### src/rtl/wb_port_arbiter.sv
// wb_port_arbiter
//   Shares the single register-file write port between the in-order MEM/WB
//   writeback and a long-latency unit (divider/FPU). Pipeline writes always
//   win the slot. LLU results wait in a small in-order FIFO and drain into
//   cycles where the pipeline leaves the slot free. If the FIFO head is denied
//   STARVE_LIMIT consecutive cycles, the pipeline is stalled until the FIFO
//   has drained completely.
//
// Ports
//   clk, rst              clock; asynchronous active-high reset
//   wb_int_we_i/fp_we_i   pipeline integer / float RF write requests
//   wb_rd_i, wb_data_i    pipeline destination register and data
//   llu_valid_i/ready_o   LLU result handshake
//   llu_fp_i/rd_i/data_i  LLU result: target RF, destination register, data
//   stall_pipe_o          freeze IF..MEM and bubble MEM/WB (FORCE state)
//   rf_int_we_o/fp_we_o   registered RF write enables
//   rf_rd_o, rf_data_o    registered RF write address / data
//   fifo_cnt_o            FIFO occupancy, for the hazard unit
//   fsm_state_o           current FSM state (0 IDLE, 1 WAIT, 2 FORCE), debug
//
// Handshake: an LLU result transfers on a rising clk edge where llu_valid_i
// and llu_ready_o are both high. llu_ready_o depends only on the registered
// occupancy, so it has no combinational path from any input. The LLU holds
// its payload stable while valid is high and ready is low.

module wb_port_arbiter #(
  parameter int DEPTH        = 2,
  parameter int STARVE_LIMIT = 4
) (
  input  logic                     clk,
  input  logic                     rst,
  input  logic                     wb_int_we_i,
  input  logic                     wb_fp_we_i,
  input  logic [4:0]               wb_rd_i,
  input  logic [31:0]              wb_data_i,
  input  logic                     llu_valid_i,
  output logic                     llu_ready_o,
  input  logic                     llu_fp_i,
  input  logic [4:0]               llu_rd_i,
  input  logic [31:0]              llu_data_i,
  output logic                     stall_pipe_o,
  output logic                     rf_int_we_o,
  output logic                     rf_fp_we_o,
  output logic [4:0]               rf_rd_o,
  output logic [31:0]              rf_data_o,
  output logic [$clog2(DEPTH):0]   fifo_cnt_o,
  output logic [1:0]               fsm_state_o
);

  localparam int CW = $clog2(DEPTH) + 1;
  localparam int PW = (DEPTH > 1) ? $clog2(DEPTH) : 1;
  localparam int WW = $clog2(STARVE_LIMIT + 1);

  typedef enum logic [1:0] {
    IDLE  = 2'd0,
    WAIT  = 2'd1,
    FORCE = 2'd2
  } state_t;

  state_t          state, state_nxt;
  logic [WW-1:0]   wait_cnt, wait_cnt_nxt;
  logic [CW-1:0]   cnt, cnt_nxt;
  logic [PW-1:0]   wr_ptr, rd_ptr;
  logic [37:0]     mem [DEPTH];
  logic [37:0]     head;
  logic            slot_free;
  logic            push;
  logic            pop;

  // An integer write to x0 does not really use the port, so it frees the slot.
  assign slot_free   = !wb_fp_we_i && !(wb_int_we_i && (wb_rd_i != 5'd0));
  assign llu_ready_o = (cnt < CW'(DEPTH));
  assign push        = llu_valid_i && llu_ready_o;
  assign pop         = slot_free && (cnt != '0);
  assign head        = mem[rd_ptr];

  assign fifo_cnt_o   = cnt;
  assign stall_pipe_o = (state == FORCE);
  assign fsm_state_o  = state;

  always_comb begin
    cnt_nxt = cnt;
    if (push && !pop)      cnt_nxt = cnt + CW'(1);
    else if (!push && pop) cnt_nxt = cnt - CW'(1);
  end

  // Storage is not reset: occupancy and pointers alone decide what is valid.
  always_ff @(posedge clk) begin
    if (push) mem[wr_ptr] <= {llu_fp_i, llu_rd_i, llu_data_i};
  end

  // DEPTH is a power of two, so the pointers wrap by natural overflow.
  always_ff @(posedge clk or posedge rst) begin
    if (rst) begin
      wr_ptr <= '0;
      rd_ptr <= '0;
      cnt    <= '0;
    end else begin
      if (push) wr_ptr <= wr_ptr + PW'(1);
      if (pop)  rd_ptr <= rd_ptr + PW'(1);
      cnt <= cnt_nxt;
    end
  end

  // Write port: the pipeline has priority. Otherwise the FIFO head drains.
  // A popped integer result for x0 is consumed without a write.
  always_ff @(posedge clk or posedge rst) begin
    if (rst) begin
      rf_int_we_o <= 1'b0;
      rf_fp_we_o  <= 1'b0;
      rf_rd_o     <= '0;
      rf_data_o   <= '0;
    end else if (!slot_free) begin
      rf_int_we_o <= wb_int_we_i && (wb_rd_i != 5'd0);
      rf_fp_we_o  <= wb_fp_we_i;
      rf_rd_o     <= wb_rd_i;
      rf_data_o   <= wb_data_i;
    end else if (pop) begin
      rf_int_we_o <= !head[37] && (head[36:32] != 5'd0);
      rf_fp_we_o  <= head[37];
      rf_rd_o     <= head[36:32];
      rf_data_o   <= head[31:0];
    end else begin
      rf_int_we_o <= 1'b0;
      rf_fp_we_o  <= 1'b0;
      rf_rd_o     <= '0;
      rf_data_o   <= '0;
    end
  end

  always_ff @(posedge clk or posedge rst) begin
    if (rst) begin
      state    <= IDLE;
      wait_cnt <= '0;
    end else begin
      state    <= state_nxt;
      wait_cnt <= wait_cnt_nxt;
    end
  end

  // wait_cnt counts consecutive cycles in which a non-empty FIFO is denied
  // the slot. In WAIT the FIFO is never empty, so "no pop" means "denied".
  always_comb begin
    state_nxt    = state;
    wait_cnt_nxt = wait_cnt;
    case (state)
      IDLE: begin
        wait_cnt_nxt = '0;
        if (push) state_nxt = WAIT;
      end
      WAIT: begin
        if (cnt_nxt == '0) begin
          state_nxt    = IDLE;
          wait_cnt_nxt = '0;
        end else if (pop) begin
          wait_cnt_nxt = '0;
        end else if (wait_cnt == WW'(STARVE_LIMIT - 1)) begin
          state_nxt    = FORCE;
          wait_cnt_nxt = '0;
        end else begin
          wait_cnt_nxt = wait_cnt + WW'(1);
        end
      end
      FORCE: begin
        wait_cnt_nxt = '0;
        // Pushes arriving during FORCE keep cnt_nxt non-zero and extend it.
        if (cnt_nxt == '0) state_nxt = IDLE;
      end
      default: begin
        state_nxt    = IDLE;
        wait_cnt_nxt = '0;
      end
    endcase
  end

endmodule

### config.mk
export PLATFORM = asap7
export DESIGN_NAME = wb_port_arbiter
export DESIGN_NICKNAME = d
export VERILOG_FILES = /design/src/rtl/wb_port_arbiter.sv
export SDC_FILE = /design/constraint.sdc
export NUM_CORES = 1
export LEC_CHECK = 0
export BUFFER_PORTS_ARGS = -buffer_cell BUFx2_ASAP7_75t_R
export CORE_MARGIN = 1
export CORE_UTILIZATION = 43
export CORNER = BC
export CTS_CLUSTER_SIZE = 20
export DETAILED_ROUTE_END_ITERATION = 6
export MAX_ROUTING_LAYER = M5
export PLACE_DENSITY = 0.67
export SLEW_MARGIN = 40
export SYNTH_ARGS = -nofsm -noshare
export SYNTH_HDL_FRONTEND = slang
export SYNTH_SLANG_ARGS = --single-unit
### constraint.sdc
# times in ps, capacitances in fF
create_clock -name clk -period 210 [get_ports clk]
set_input_delay 10.5 -clock clk [delete_from_list [all_inputs] [get_ports clk]]
set_output_delay 10.5 -clock clk [all_outputs]
set_load 0.5 [all_outputs]
**After elaboration in Yosys (flattened, before gate mapping)**

Memories as Yosys holds them, arrays and structs flattened.
Cells that the tools add are included.
W data, S select, Z words.

- Output and inout bits: 45
- Logic and storage cells: 63
- Memories kept: 1
- Flip-flop bits (word level): 48
- Bits in latches: 0
- Bits in read-only memories: 0
- Input port bits: 80
- Memory bits (writable): 76

Memories:

| memory | depth | bits a word | rd ports | clocked after Yosys merged registers in | wr ports | RTL line | RTL |
|---|---|---|---|---|---|---|---|
| mem | 2 | 38 | 1 | 0 | 1 | 64 | `logic [37:0] mem [DEPTH];` |

- $add $sub $neg: 5
- Shift-type cells: 0
- Reduce and logical (&&, ||, !) cells: 18
- Bitwise gates (word level): 0
- Eq/ne operators: 7
- Mux-type cells: 22
- Order comparisons: 1
- Divide/modulo/power cells: 0
- $mul: 0

Operator list:

| kind | number |
|---|---|
| $mux W32 | 2 |
| $mux W2 | 7 |
| $mux W3 | 4 |
| $mux W5 | 2 |
| $reduce_bool A5 Y1 | 2 |
| $logic_and A1 B1 Y1 | 7 |
| $mux W1 | 6 |
| $ne A3 B3 Y1 const B | 2 |
| $pmux W2 S3 | 1 |
| $logic_not A1 Y1 | 5 |
| $logic_not A2 Y1 | 2 |
| $reduce_and A4 Y1 | 1 |
| $add A3 B1 Y3 const B | 1 |
| $eq A3 B2 Y1 const B | 1 |
| $add A1 B1 Y1 const B | 2 |
| $add A2 B1 Y2 const B | 1 |
| $eq A2 B1 Y1 const B | 1 |
| $eq A2 B2 Y1 const B | 1 |
| $lt A2 B2 Y1 const B | 1 |
| $ne A2 B1 Y1 const B | 1 |
| $ne A2 B2 Y1 const B | 1 |
| $reduce_bool A2 Y1 | 1 |
| $sub A2 B1 Y2 const B | 1 |

**Longest topological paths before layout**

Gate-level depths: netlist of run 1.

- Word-level depth: 11
- Mapped depth: 7
- Mapped depth without buffers: 4

**Worst setup path before layout of run 1**

Ideal clock, no wire load.

- Path type: reg-to-reg
- From: reg cnt[1], in the netlist fifo_cnt_o[1]
- To: reg rd_ptr
- Slack: 35.0 ps
- Arrival: 160.3 ps
- Required time: 195.3 ps
- Setup time: 14.7 ps
- Period minus slack after synthesis: 175.0 ps
- Cell stages (with the launch flop): 6
- Buffers on the path: 2
- Path through: DFFASRHQNx1 > BUFx6f > AO21x1 > AOI211x1 > BUFx3 > XNOR2x2

- Cells in the longest elaborated chain, start to end: 2

Ends and longest elaborated chain:

| what | RTL line | RTL |
|---|---|---|
| from (decl) | 62 | `logic [CW-1:0] cnt, cnt_nxt;` |
| from (signal assigned) | 101 | `cnt <= cnt_nxt;` |
| $reduce_bool A2 Y1 | 74 | `assign pop = slot_free && (cnt != '0);` |
| $logic_and A1 B1 Y1 | 74 |  |
| to (signal assigned) | 100 | `if (pop) rd_ptr <= rd_ptr + PW'(1);` |
| to (decl) | 63 | `logic [PW-1:0] wr_ptr, rd_ptr;` |

No other way between the ends.
A chain may end at the register's enable or synchronous reset.

**Worst setup path in the final report of run 1**

- From: reg wr_ptr
- To: mem mem[0][6]

RTL lines:

| what | RTL line | RTL |
|---|---|---|
| from (decl) | 63 |  |
| from (signal assigned) | 99 | `if (push) wr_ptr <= wr_ptr + PW'(1);` |
| to (decl) | 64 |  |

No word-level cell before the write port.

==> results of run 1 <==
## per-layer routing
layer	vias to the layer above	routed length [µm]
M2	3508	647
M4	91	161
M3	408	956
M5	0	72
M6	0	0
M1	2681	-
M7	-	0
## logic make-up after synthesis
logic type / after synthesis / synth area share
compound gates: 128 / 0.1709
xor+xnor: 5 / 0.01091
buf+inv: 81 / 0.06464
flops: 124 / 0.5489
other cells: 1 / 0.0005949
simple gates: 169 / 0.2040
## Yosys cell counts
cell / number / area share
DFFHQNx1_ASAP7_75t_R: 76 / 0.30
AOI211x1_ASAP7_75t_R: 1 / 0.0024
XNOR2x2_ASAP7_75t_R: 3 / 0.0065
AND4x1_ASAP7_75t_R: 2 / 0.0028
AO22x1_ASAP7_75t_R: 1 / 0.0018
BUFx2_ASAP7_75t_R: 23 / 0.023
AND5x1_ASAP7_75t_R: 1 / 0.0016
OAI21x1_ASAP7_75t_R: 1 / 0.0016
INVx1_ASAP7_75t_R: 47 / 0.028
AO21x1_ASAP7_75t_R: 82 / 0.098
OR3x1_ASAP7_75t_R: 1 / 0.0012
AO32x1_ASAP7_75t_R: 38 / 0.060
OR5x1_ASAP7_75t_R: 3 / 0.0048
NOR3x1_ASAP7_75t_R: 1 / 0.0022
AND2x2_ASAP7_75t_R: 2 / 0.0024
XOR2x2_ASAP7_75t_R: 2 / 0.0044
BUFx3_ASAP7_75t_R: 10 / 0.012
NOR2x1_ASAP7_75t_R: 78 / 0.093
AND3x1_ASAP7_75t_R: 5 / 0.0059
NAND2x1_ASAP7_75t_R: 76 / 0.090
DFFASRHQNx1_ASAP7_75t_R: 48 / 0.25
AOI21x1_ASAP7_75t_R: 2 / 0.0032
OA21x2_ASAP7_75t_R: 3 / 0.0042
BUFx6f_ASAP7_75t_R: 1 / 0.0020
TIEHIx1_ASAP7_75t_R: 1 / 0.00059
## per-stage QoR
step | util | instance area (µm²) | hold WS [ps] | power [W]
floorplan | - | 75.58 | 11.81 | 0.002907
global placement | 0.5155 | 86.94 | 24.36 | 0.003126
detailed placement | 0.5155 | 86.94 | 24.45 | 0.003141
CTS | 0.6164 | 104.0 | -37.00 | 0.004317
global route | 0.6990 | 117.9 | -0.05560 | 0.004670
finish | 0.6990 | 117.9 | 2.194 | 0.004537
## worst max path at each step
stage / from / to / cells past startpoint
floorplan: fifo_cnt_o[1] / rd_ptr / 5
global placement: fifo_cnt_o[1] / rd_ptr / 4
detailed placement: fifo_cnt_o[1] / rd_ptr / 4
CTS: fifo_cnt_o[1] / rf_data_o[3] / 5
global route: fifo_cnt_o[1] / rf_data_o[3] / 5
finish: wr_ptr / mem[0][6] / 5
## layout make-up
type                       instances  area (µm²)  share of cell area
timing repair buffer             492       36.76              0.3118
clock buffer                      28       5.147             0.04366
tie                               48       2.100             0.01781
tap                               96       2.799             0.02374
multi-input combinational        302       28.45              0.2413
sequential                       124       40.36              0.3423
clock inverter                     3      0.2187            0.001855
inverter                          47       2.070             0.01756
## where the power goes
| group | switching, W | internal, W | leakage, nW |
|---|---|---|---|
| Sequential | 0.000308 | 0.00148 | 17.3 |
| Clock | 0.000361 | 0.000671 | 4.92 |
| Combinational | 0.000730 | 0.000982 | 41.6 |
## what timing repair did
action	4_1_cts	5_1_grt
hold buffers	160	191
endpoints found under the hold margin	170	148
setup buffers	0	0
resized for setup	0	0
## state kept, by name, summed over array words and instances (netlist names), 2 cells and up
name / flops
mem: 76
rf_data_o: 32
rf_rd_o: 5
wait_cnt: 3
fifo_cnt_o: 2
fsm_state_o: 2
## critical path, cell delays in order (launching register included)
cell	delay (ps)
DFFASRHQNx1_ASAP7_75t_R	51
AND3x2_ASAP7_75t_R	48
BUFx6f_ASAP7_75t_R	26
NOR2x1_ASAP7_75t_R	13
AO21x1_ASAP7_75t_R	17
BUFx2_ASAP7_75t_R	13
==> results.md, run 1 <==
Worst setup path:
- The worst register-to-register path begins at wr_ptr.
- For the worst flop-to-flop path, the logic depth is 5.
- The endpoint identified for the worst register-to-register timing path is mem[0][6].
- The worst path arrival time is ~250 ps.
- The data required time at the worst endpoint is around 260 ps.
- The worst setup path is launched from a flop.
- The type of the setup path with the least slack is flop to flop.
- The worst-path maximum fanout is 28.
- The worst setup path is captured at a flop.
- For flop-to-flop paths, the worst setup slack is ~16 ps.

Placement:
- Routability-driven placement finished with a final weighted congestion of 0.6001.
- OpenSTA, run right after detailed placement, puts the worst setup slack at about 34 ps.
- The number of cells after detailed placement is about 760.
- The count of port buffers added during placement is ~120.
- The detailed placement HPWL is between 1000 and 1500 µm.

Timing:
- For the final routed database, the setup TNS stands at 0 ps.
- The final critical delay including setup and external delays is a little under 200 ps.
- The upper clock frequency limit is between 5000 and 6000 MHz.
- Setup repair after global routing left no endpoint under its margin.
- At the pin with the least slew margin, the transition time is ~130 ps.
- The worst path setup slack after routing is roughly 16 ps.
- The final count of hold timing violations came to 0.
- The final max-slew violation count is 0.
- Setup violations remaining at the end of the flow were counted as 0.
- The worst clock skew is 3.566 ps.
- The part of the cycle the worst path needs is 0.9233.
- The relative max-transition margin is 0.6063.

Min path:
- The endpoint with the worst hold slack is mem[0][37].
- The beginning of the worst hold path is llu_fp_i.
- The type of the most critical hold path is input pin to flop.
- The worst hold path was traced through 5 stages.

Global route:
- The all-layer global routing usage is 0.1138.
- The via count of the first global-routing pass is around 5700.
- The global-route wire length before repair is 2561 µm.
- The global routing stage identified its most utilized layer as M2.
- The maximum number of pins on one net before global-route repair is 49.
- For this run, global-route usage on M3 was measured as 0.1760.
- The total overflow reported by the global router is 0.
- The M2 track utilization from global routing is 0.1861.
- For this run, global-route usage on M4 was measured as 0.03045.

Detailed routing:
- The iteration-0 DRC count of the detailed router is 113.
- The antenna violation net count after detailed routing is 0.
- Dividing the detail-routed wire length by the instance count gives approximately 1.6 µm.
- After detailed routing, the number of vias per cell comes to slightly below 6.
- The number of optimization iterations in the first detailed-route pass is 4.
- After detailed routing, the number of remaining DRC violations is 0.
- The number of vias in the routed layout is ~6700.
- After detailed routing, the total wire length is ~1800 µm.

Yosys:
- The register bit total from synthesis is roughly 120.
- For this run, the number of Yosys warnings is 1.
- Synthesis instantiated 25 different standard cells from the library.
- The netlist area before placement is 73.53 µm².
- The post-synthesis average cell area is about 0.14 µm².
- Counting every instance in the synthesized netlist gives about 510.
- The share of synthesized area occupied by flip-flops and latches is 0.5489.

CTS:
- TritonCTS built the clock tree.
- The buffer depth of the longest clock path is 2.
- The clock latency reported for the late side of the worst-skew pair is about 60 ps.
- Buffers inserted during clock tree synthesis total 17.
- The H-tree depth reported by CTS is 4.
- The number of sinks driven by the clock tree is between 100 and 150.
- The library cell used as clock root buffer is BUFx4_ASAP7_75t_R.
- The clock-pin slew on the worst setup and hold paths is 10 ps.

Final layout:
- Leaving out fill and tap cells, the most frequent cell in the layout is BUFx2_ASAP7_75t_R.
- The repair_antennas step left the layout with diodes totalling 0.
- Fill cells in the final layout number 745.
- The count of cells in the finished layout, fillers not included, comes to approximately 1100.
- The area growth from synthesis to layout is 60.34%.
- The top cell types in the final layout, fill and taps aside, are BUFx2_ASAP7_75t_R, AO21x1_ASAP7_75t_R, NOR2x1_ASAP7_75t_R.
- The final layout contains roughly 1100 nets.
- The layout cell share with drive strength beyond 1 is 0.5134.

Power:
- Across the VDD grid, the largest voltage drop is 11.11 mV.
- The power density normalized to cell area is 38490 nW/µm².
- The static leakage is around 64 nW.

Die:
- The initial utilization of the core area, before any placement, comes to 0.4359.
- The floorplan step defined a die boundary enclosing approximately 230 µm².
- In this run the horizontal extent of the chip is between 15 and 20 µm.
- For this design the top-level I/O count stands at between 100 and 150.
- The area inside the core boundary is between 150 and 200 µm².
- The number of core rows is between 40 and 50.
- The die span in y is about 15 µm.

Status:
- The run finished with clean final reports.

Run:
- The tool flagged a number of max-cap violations equal to 0.
No activity file was read; power rests on OpenSTA's default activity.
==> run 2, diff against run 1 <==
==> constraint.sdc (replaced) <==
# times in ps, capacitances in fF
create_clock -name clk -period 210 [get_ports clk]
set_input_delay 31.5 -clock clk [delete_from_list [all_inputs] [get_ports clk]]
set_output_delay 31.5 -clock clk [all_outputs]
set_load 0.5 [all_outputs]
==> run 2 against run 1 <==
Maximum frequency is 2.0% higher. Non-clock buffer count is 198 lower. Critical path depth is 2 lower. First-iteration DRC count is 13% higher. Hold slack better by 2.5 ps. Clock skew is 0.056 ps lower. Sequential share of layout area is 4.6 points higher. Sequential power hardly changed. Largest power group unchanged.
==> results.md, run 2 (synthesis results as in run 1) <==
Status:
- The run finished with clean final reports.

Global route:
- The via count of the first global-routing pass is around 5900.
- The M2 track utilization from global routing is 0.1888.
- The most crowded layer after global routing is M2.
- Global routing finished with a remaining overflow of 0.
- For this run, the total global-route usage over all layers was measured as 0.1174.
- The global-route wire length before repair is between 2000 and 3000 µm.
- The maximum number of pins on one net before global-route repair is slightly below 50.
- In the global route stage, M3 resource usage came out at 0.1871.
- The global routing usage on M4 is 0.02854.

Timing:
- Setup total negative slack on the finished layout was measured at 0 ps.
- The worst clock skew is roughly 3.5 ps.
- Setup violations remaining at the end of the flow were counted as 0.
- Setup repair after global routing left no endpoint under its margin.
- The part of the cycle the worst path needs is 0.9051.
- The final max-slew violation count is 0.
- Based on the critical path, the design can be clocked at up to 5261 MHz.
- In this run the tightest slew margin relative to its limit is 0.6247.
- The worst slack on hold paths is between 4 and 5 ps.
- The final count of hold timing violations is 0.
- The worst-margin pin slew is approximately 120 ps.
- After layout, the minimum clock period comes to about 190 ps.

Worst setup path:
- The data required time at the worst endpoint is between 150 and 200 ps.
- The kind of capture point of the worst setup path is an output port.
- The stage delay of the slowest cell on the critical path is between 40 and 50 ps.
- The signal on the critical path passes through BUFx3, INVx1, BUFx2.
- The worst path arrival time is between 150 and 200 ps.
- In this run the worst path has a maximum fanout of 5.
- The library cell contributing the largest single delay on the critical path is DFFASRHQNx1_ASAP7_75t_R.
- The type of the setup path with the least slack is flop to output port.
- The worst setup path is launched from a flop.

CTS:
- The number of post-CTS setup repair buffers is 0.
- The later pin in the worst-skew pair is clocked with a latency of approximately 60 ps.
- The number of buffers added by the clock tree synthesis step is 17.
- The clock-pin slew on the worst setup and hold paths is around 10 ps.
- The buffer depth of the longest clock path is 2.
- For this design, the CTS-stage hold fixing added between 150 and 200 buffers.
- The quantity of gates resized following cts is 0.
- The H-tree depth reported by CTS is 4.
- TritonCTS built the clock tree.
- Clock tree synthesis found a total of approximately 120 sinks.
- The library cell used as clock root buffer is BUFx4_ASAP7_75t_R.

Final layout:
- The most common cell after layout, fill and taps aside is BUFx2_ASAP7_75t_R.
- The number of antenna diodes in the final layout is 0.
- The post-synthesis to final-layout area growth is 41.42%.
- More flip-flops sit in one register than any other, and that register is mem.
- The layout cell share with drive strength beyond 1 is 0.4002.
- The register with the most flip-flops in the layout has 76 of them.
- The final-stage net count is 914.
- The cell area after layout is between 100 and 150 µm².
- Leaving out fill and tap cells, the most frequent cells in the layout are BUFx2_ASAP7_75t_R, AO21x1_ASAP7_75t_R, NOR2x1_ASAP7_75t_R.
- In the final layout, the registers with the most flip-flops are mem x76, rf_data_o x32, rf_rd_o x5.
- The filler cells instantiated in the layout total 855.

Placement:
- In this run the cell area measured after placement is approximately 87 µm².
- The congestion estimate from routability-driven global placement came to between 0.6 and 0.7.
- The count of buffers added on input and output ports is 124.
- The detailed placement HPWL is a little over 1000 µm.

Power:
- The total power after layout is about 0.0043 W.
- The static leakage is about 56 nW.
- The power density normalized to cell area is 41760 nW/µm².
- Across the VDD grid, the largest voltage drop is 10.36 mV.

Die:
- In this run the core area contains 48 standard-cell rows.
- The area inside the core boundary is between 150 and 200 µm².
- The die area is around 230 µm².
- For this configuration, the core starts out at a cell density of 0.4359.
- The width of the chip is 15.08 µm.
- The count of boundary I/O pins is 125.
- The die span in y is between 15 and 20 µm.

Detailed routing:
- Across all layers, the routed design uses roughly 5700 vias.
- The number of optimization iterations in the first detailed-route pass is 4.
- The routed wire length is around 1600 µm.
- The number of DRC violations after detailed routing is 0.
- Dividing the detail-routed wire length by the instance count gives about 1.7 µm.
- Dividing the detail-routed via count by the number of cells gives 6.052.
- The count of nets left with antenna violations once routing finished came out at 0.
- The iteration-0 DRC count of the detailed router is approximately 130.

Min path:
- The type of the most critical hold path is input pin to async pin.

Run:
- The tool flagged a number of max-cap violations equal to 0.
[run 2: final timing paths]
path | from | endpoint | slack (ps) | cells past startpoint
max in group asynchronous | rst | rf_data_o[26] | 173 | 3
worst max-delay path | fifo_cnt_o[1] | fifo_cnt_o[1] | 20 | 3
worst min register to register | fsm_state_o[1] | fsm_state_o[0] | 39 | 1
min in group clk | wb_data_i[1] | rf_data_o[1] | 6 | 4
worst max register to register | fifo_cnt_o[1] | fsm_state_o[0] | 34 | 5
worst min-delay path | rst | rf_data_o[5] | 5 | 3
[run 2: per-layer routing]
layer,wire [µm],up-vias
M1,-,2286
M2,603,2995
M3,790,342
M4,152,84
M5,75,0
M6,0,0
M7,0,-
[run 2: worst max-delay path, delay by kind of cell (launching register included)]
| kind | cells | cell delay (ps) |
|---|---|---|
| flops | 1 | 50 |
| buf+inv | 3 | 47 |
[run 2: cell type report]
cell class              count  area (µm²)  share of cell area
clock buffers              32       6.094             0.05861
inverters                  47       2.070             0.01991
multi-input cells         302       28.45              0.2736
flip-flops and latches    124       40.36              0.3881
well taps                  96       2.799             0.02692
tie cells                  48       2.100             0.02019
repair buffers            294       22.12              0.2127
[run 2: stage by stage]
| stage | setup WS (ps) | utilization | cells |
|---|---|---|---|
| 2_1_floorplan | 34.97 | - | 555 |
| 3_3_place_gp | 40.60 | 0.5134 | 756 |
| 3_5_place_dp | 38.49 | 0.5134 | 756 |
| 4_1_cts | 17.95 | 0.6165 | 943 |
| 5_1_grt | 14.18 | 0.6165 | 943 |
| 6_report | 19.94 | 0.6165 | 943 |
[run 2: power by group]
part           switching (W)  internal [W]  total, W  leakage [nW]
registers           0.000306       0.00148   0.00179          17.3
clock network       0.000360      0.000789   0.00115          5.69
logic               0.000655      0.000751   0.00141          32.8
total                0.00132       0.00302   0.00434          55.8
==> run 3, diff against run 2 <==
- CORE_UTILIZATION: 43 -> 55
- PLACE_DENSITY: 0.67 -> 0.81
==> run 3 against run 2 <==
Via count increased by 1.5%. Die area decreased by 19%. Sequential share of layout area increased by 0.73 points. Sequential power about the same. First-iteration DRC count decreased by 21%. Register-to-register slack got worse by 2 ps. Combinational power about the same. Non-clock buffer count unchanged. Routed wire length decreased by 1.7%. Final cell count decreased by 1.4%. Utilization increased by 17 points. Critical path type unchanged. Largest cell class unchanged.
==> results.md, run 3 (synthesis results as in run 1) <==
Status:
- The flow ran to the end, and the final reports show no timing, DRC or antenna violations.

Detailed routing:
- The routed layout has ~5800 vias.
- The detailed router finished its first iteration with 101 violations.
- The via-per-instance ratio is about 6.2.
- Once detail routing completed, the nets flagged for antenna violations numbered 0.
- The first detailed-routing pass took 4 iterations.
- The post-detailed-route wirelength per cell is between 1.5 and 2 µm.
- For this run, design rule violations remaining after detail routing come to 0.
- Summed over all layers, the routed wires come to 1594 µm.

Final layout:
- Ranked by flip-flop count, first place goes to mem.
- Leaving out fill and tap cells, the most frequent cell in the layout is BUFx2_ASAP7_75t_R.
- Of the cells placed in the final design, the portion with a size suffix greater than 1 is 0.3995.
- The post-synthesis to final-layout area growth is 38.83%.
- In the layout the commonest cells are BUFx2_ASAP7_75t_R, AO21x1_ASAP7_75t_R, NOR2x1_ASAP7_75t_R.
- The largest registers in the layout are mem x76, rf_data_o x32, rf_rd_o x5.
- The final layout contains ~900 nets.
- The register with the most flip-flops in the layout has 76 of them.
- The number of antenna diodes in the final layout is 0.

CTS:
- The later pin in the worst-skew pair is clocked with a latency of between 60 and 70 ps.
- Gates resized during post-CTS repair numbered 0.
- TritonCTS created 17 clock buffers.
- The buffer depth of the longest clock path is 2.
- The clock-pin slew on the worst setup and hold paths is just under 10 ps.
- The number of post-CTS setup repair buffers is 0.
- The clock drives 124 sinks.
- The count of hold-fix buffers inserted at cts is 154.
- The cell sitting at the root of the clock tree is a BUFx4_ASAP7_75t_R.
- The H-tree depth reported by CTS is 4.
- The TritonCTS clock tree is done.

Global route:
- The first global-routing pass estimated between 2000 and 3000 µm of wire.
- The via count of the first global-routing pass was just under 6000.
- The maximum number of pins on one net before global-route repair is roughly 50.
- The total overflow reported by the global router is 0.
- The all-layer global routing usage is 0.1453.

Worst setup path:
- The worst setup path endpoint is fifo_cnt_o[1].
- The kind of start point of the critical path is a flop.
- The cell family contributing the most delay on the critical path is flip-flops.
- The stage delay of the slowest cell on the critical path is between 40 and 50 ps.
- For the worst setup path, the data arrival time is approximately 160 ps.
- The start point of the critical path is fifo_cnt_o[1].
- The critical register-to-register path endpoint is mem[1][11].
- Data on the critical path is required at its endpoint by 179 ps.
- The library cell contributing the largest single delay on the critical path is DFFASRHQNx1_ASAP7_75t_R.
- The critical path runs through a total of 3 cells.
- The critical path goes through BUFx3, INVx1, BUFx2.
- The number of buffers and inverters on the critical path is 3.
- The kind of capture point of the worst setup path is an output port.
- Along the worst path, the maximum fanout reaches 5.
- In this run the critical register-to-register path is launched from fifo_cnt_o[1].
- The worst setup slack for register-to-register paths is between 30 and 40 ps.
- The type of the setup path with the least slack is flop to output port.
- The worst reg-to-reg path cell count is 5.

Placement:
- The final weighted congestion of routability-driven global placement is 0.5717.
- Detailed placement finished with a half-perimeter wire length of 1011 µm.
- The count of port buffers added during placement is about 120.

Timing:
- Final hold analysis gives a worst-case slack of around 5.0 ps.
- The part of the cycle the worst path needs is 0.8970.
- The final max-slew violation count is 0.
- Summed over all failing endpoints, the final setup total negative slack is 0 ps.
- The number of setup violations in the final report is 0.
- Across the routed clock network, the largest skew measured is 3.098 ps.
- Counting I/O delays and the setup requirement, the final critical path takes about 190 ps.
- Setup repair after global routing left no endpoint under its margin.
- The relative max-transition margin is 0.6434.
- The upper clock frequency limit is roughly 5300 MHz.
- The final count of hold timing violations is 0.
- For the pin with the worst max-slew slack, the measured transition is 114.1 ps.

Power:
- The static leakage is roughly 54 nW.
- The worst-case IR drop observed on VDD is roughly 14 mV.
- The power density normalized to cell area is around 40000 nW/µm².

Die:
- The count of boundary I/O pins is roughly 130.
- The area inside the core boundary is 130.4 µm².
- The floorplan step defined a die boundary enclosing around 180 µm².
- The width of the chip is ~14 µm.
- The floorplan step set the die height to roughly 14 µm.
- The initial utilization of the core area, before any placement, comes to 0.5637.
- In this run the core area contains between 40 and 50 standard-cell rows.

Run:
- The number of maximum-capacitance violations is 0.

Min path:
- The type of the most critical hold path is input pin to async pin.
[run 3: cell types whose count changed in the layout (fill, tap and decap cells not counted)]
cell | before | now
BUFx12_ASAP7_75t_R | 4 | 1
INVx3_ASAP7_75t_R | 0 | 1
BUFx2_ASAP7_75t_R | 282 | 286
BUFx4f_ASAP7_75t_R | 6 | 5
BUFx24_ASAP7_75t_R | 2 | 0
BUFx6f_ASAP7_75t_R | 8 | 4
BUFx3_ASAP7_75t_R | 7 | 11
[run 3: worst min path at each step]
stage	to	slack, ps	cells past startpoint
3_5_place_dp	fsm_state_o[0]	42	1
2_1_floorplan	rf_fp_we_o	33	1
3_3_place_gp	fsm_state_o[0]	41	1
4_1_cts	rf_int_we_o	0.5	3
5_1_grt	rf_data_o[6]	4	4
6_report	rf_data_o[2]	5	3
[run 3: final cells by class]
type,instances,area (µm²)
inverter,47,2.070
sequential,124,40.36
clock buffer,30,4.695
multi-input combinational,302,28.45
tie,48,2.100
fill,605,28.36
timing repair buffer,294,21.88
tap,84,2.449
clock inverter,1,0.07290
[run 3: layer usage]
layer	GRT usage	part of all wire	wire [µm]
M2	0.2221	0.33	527
M3	0.2374	0.51	807
M4	0.04153	0.11	178
M5	0.04341	0.051	81
M6	-	0	0
M7	-	0	0
[run 3: per-stage QoR]
| stage | total power [W] | setup slack (ps) | utilization | cells | instance area (µm²) |
|---|---|---|---|---|---|
| final | 0.004108 | 21.64 | 0.7826 | 930 | 102.1 |
| after global routing | 0.004229 | 15.47 | 0.7826 | 930 | 102.1 |
| after CTS | 0.004105 | 20.04 | 0.7820 | 929 | 102.0 |
| after detailed placement | 0.003132 | 36.78 | 0.6594 | 744 | 86.01 |
| after global placement | 0.003104 | 39.05 | 0.6594 | 744 | 86.01 |
| after floorplan | 0.002907 | 34.97 | - | 555 | 75.58 |
[run 3: worst register-to-register path, stage by stage, from the launching register on]
cell                     delay (ps)
DFFASRHQNx1_ASAP7_75t_R          50
NAND2x1_ASAP7_75t_R              27
NOR2x2_ASAP7_75t_R               13
BUFx6f_ASAP7_75t_R               22
NOR2x1_ASAP7_75t_R               44
AO21x1_ASAP7_75t_R               15
[run 3: where the power goes]
group	internal (W)	switching, W	total (W)
clock	0.000582	0.000337	0.000919
combinational	0.000742	0.000654	0.00140
sequential	0.00148	0.000310	0.00179
total	0.00281	0.00130	0.00411
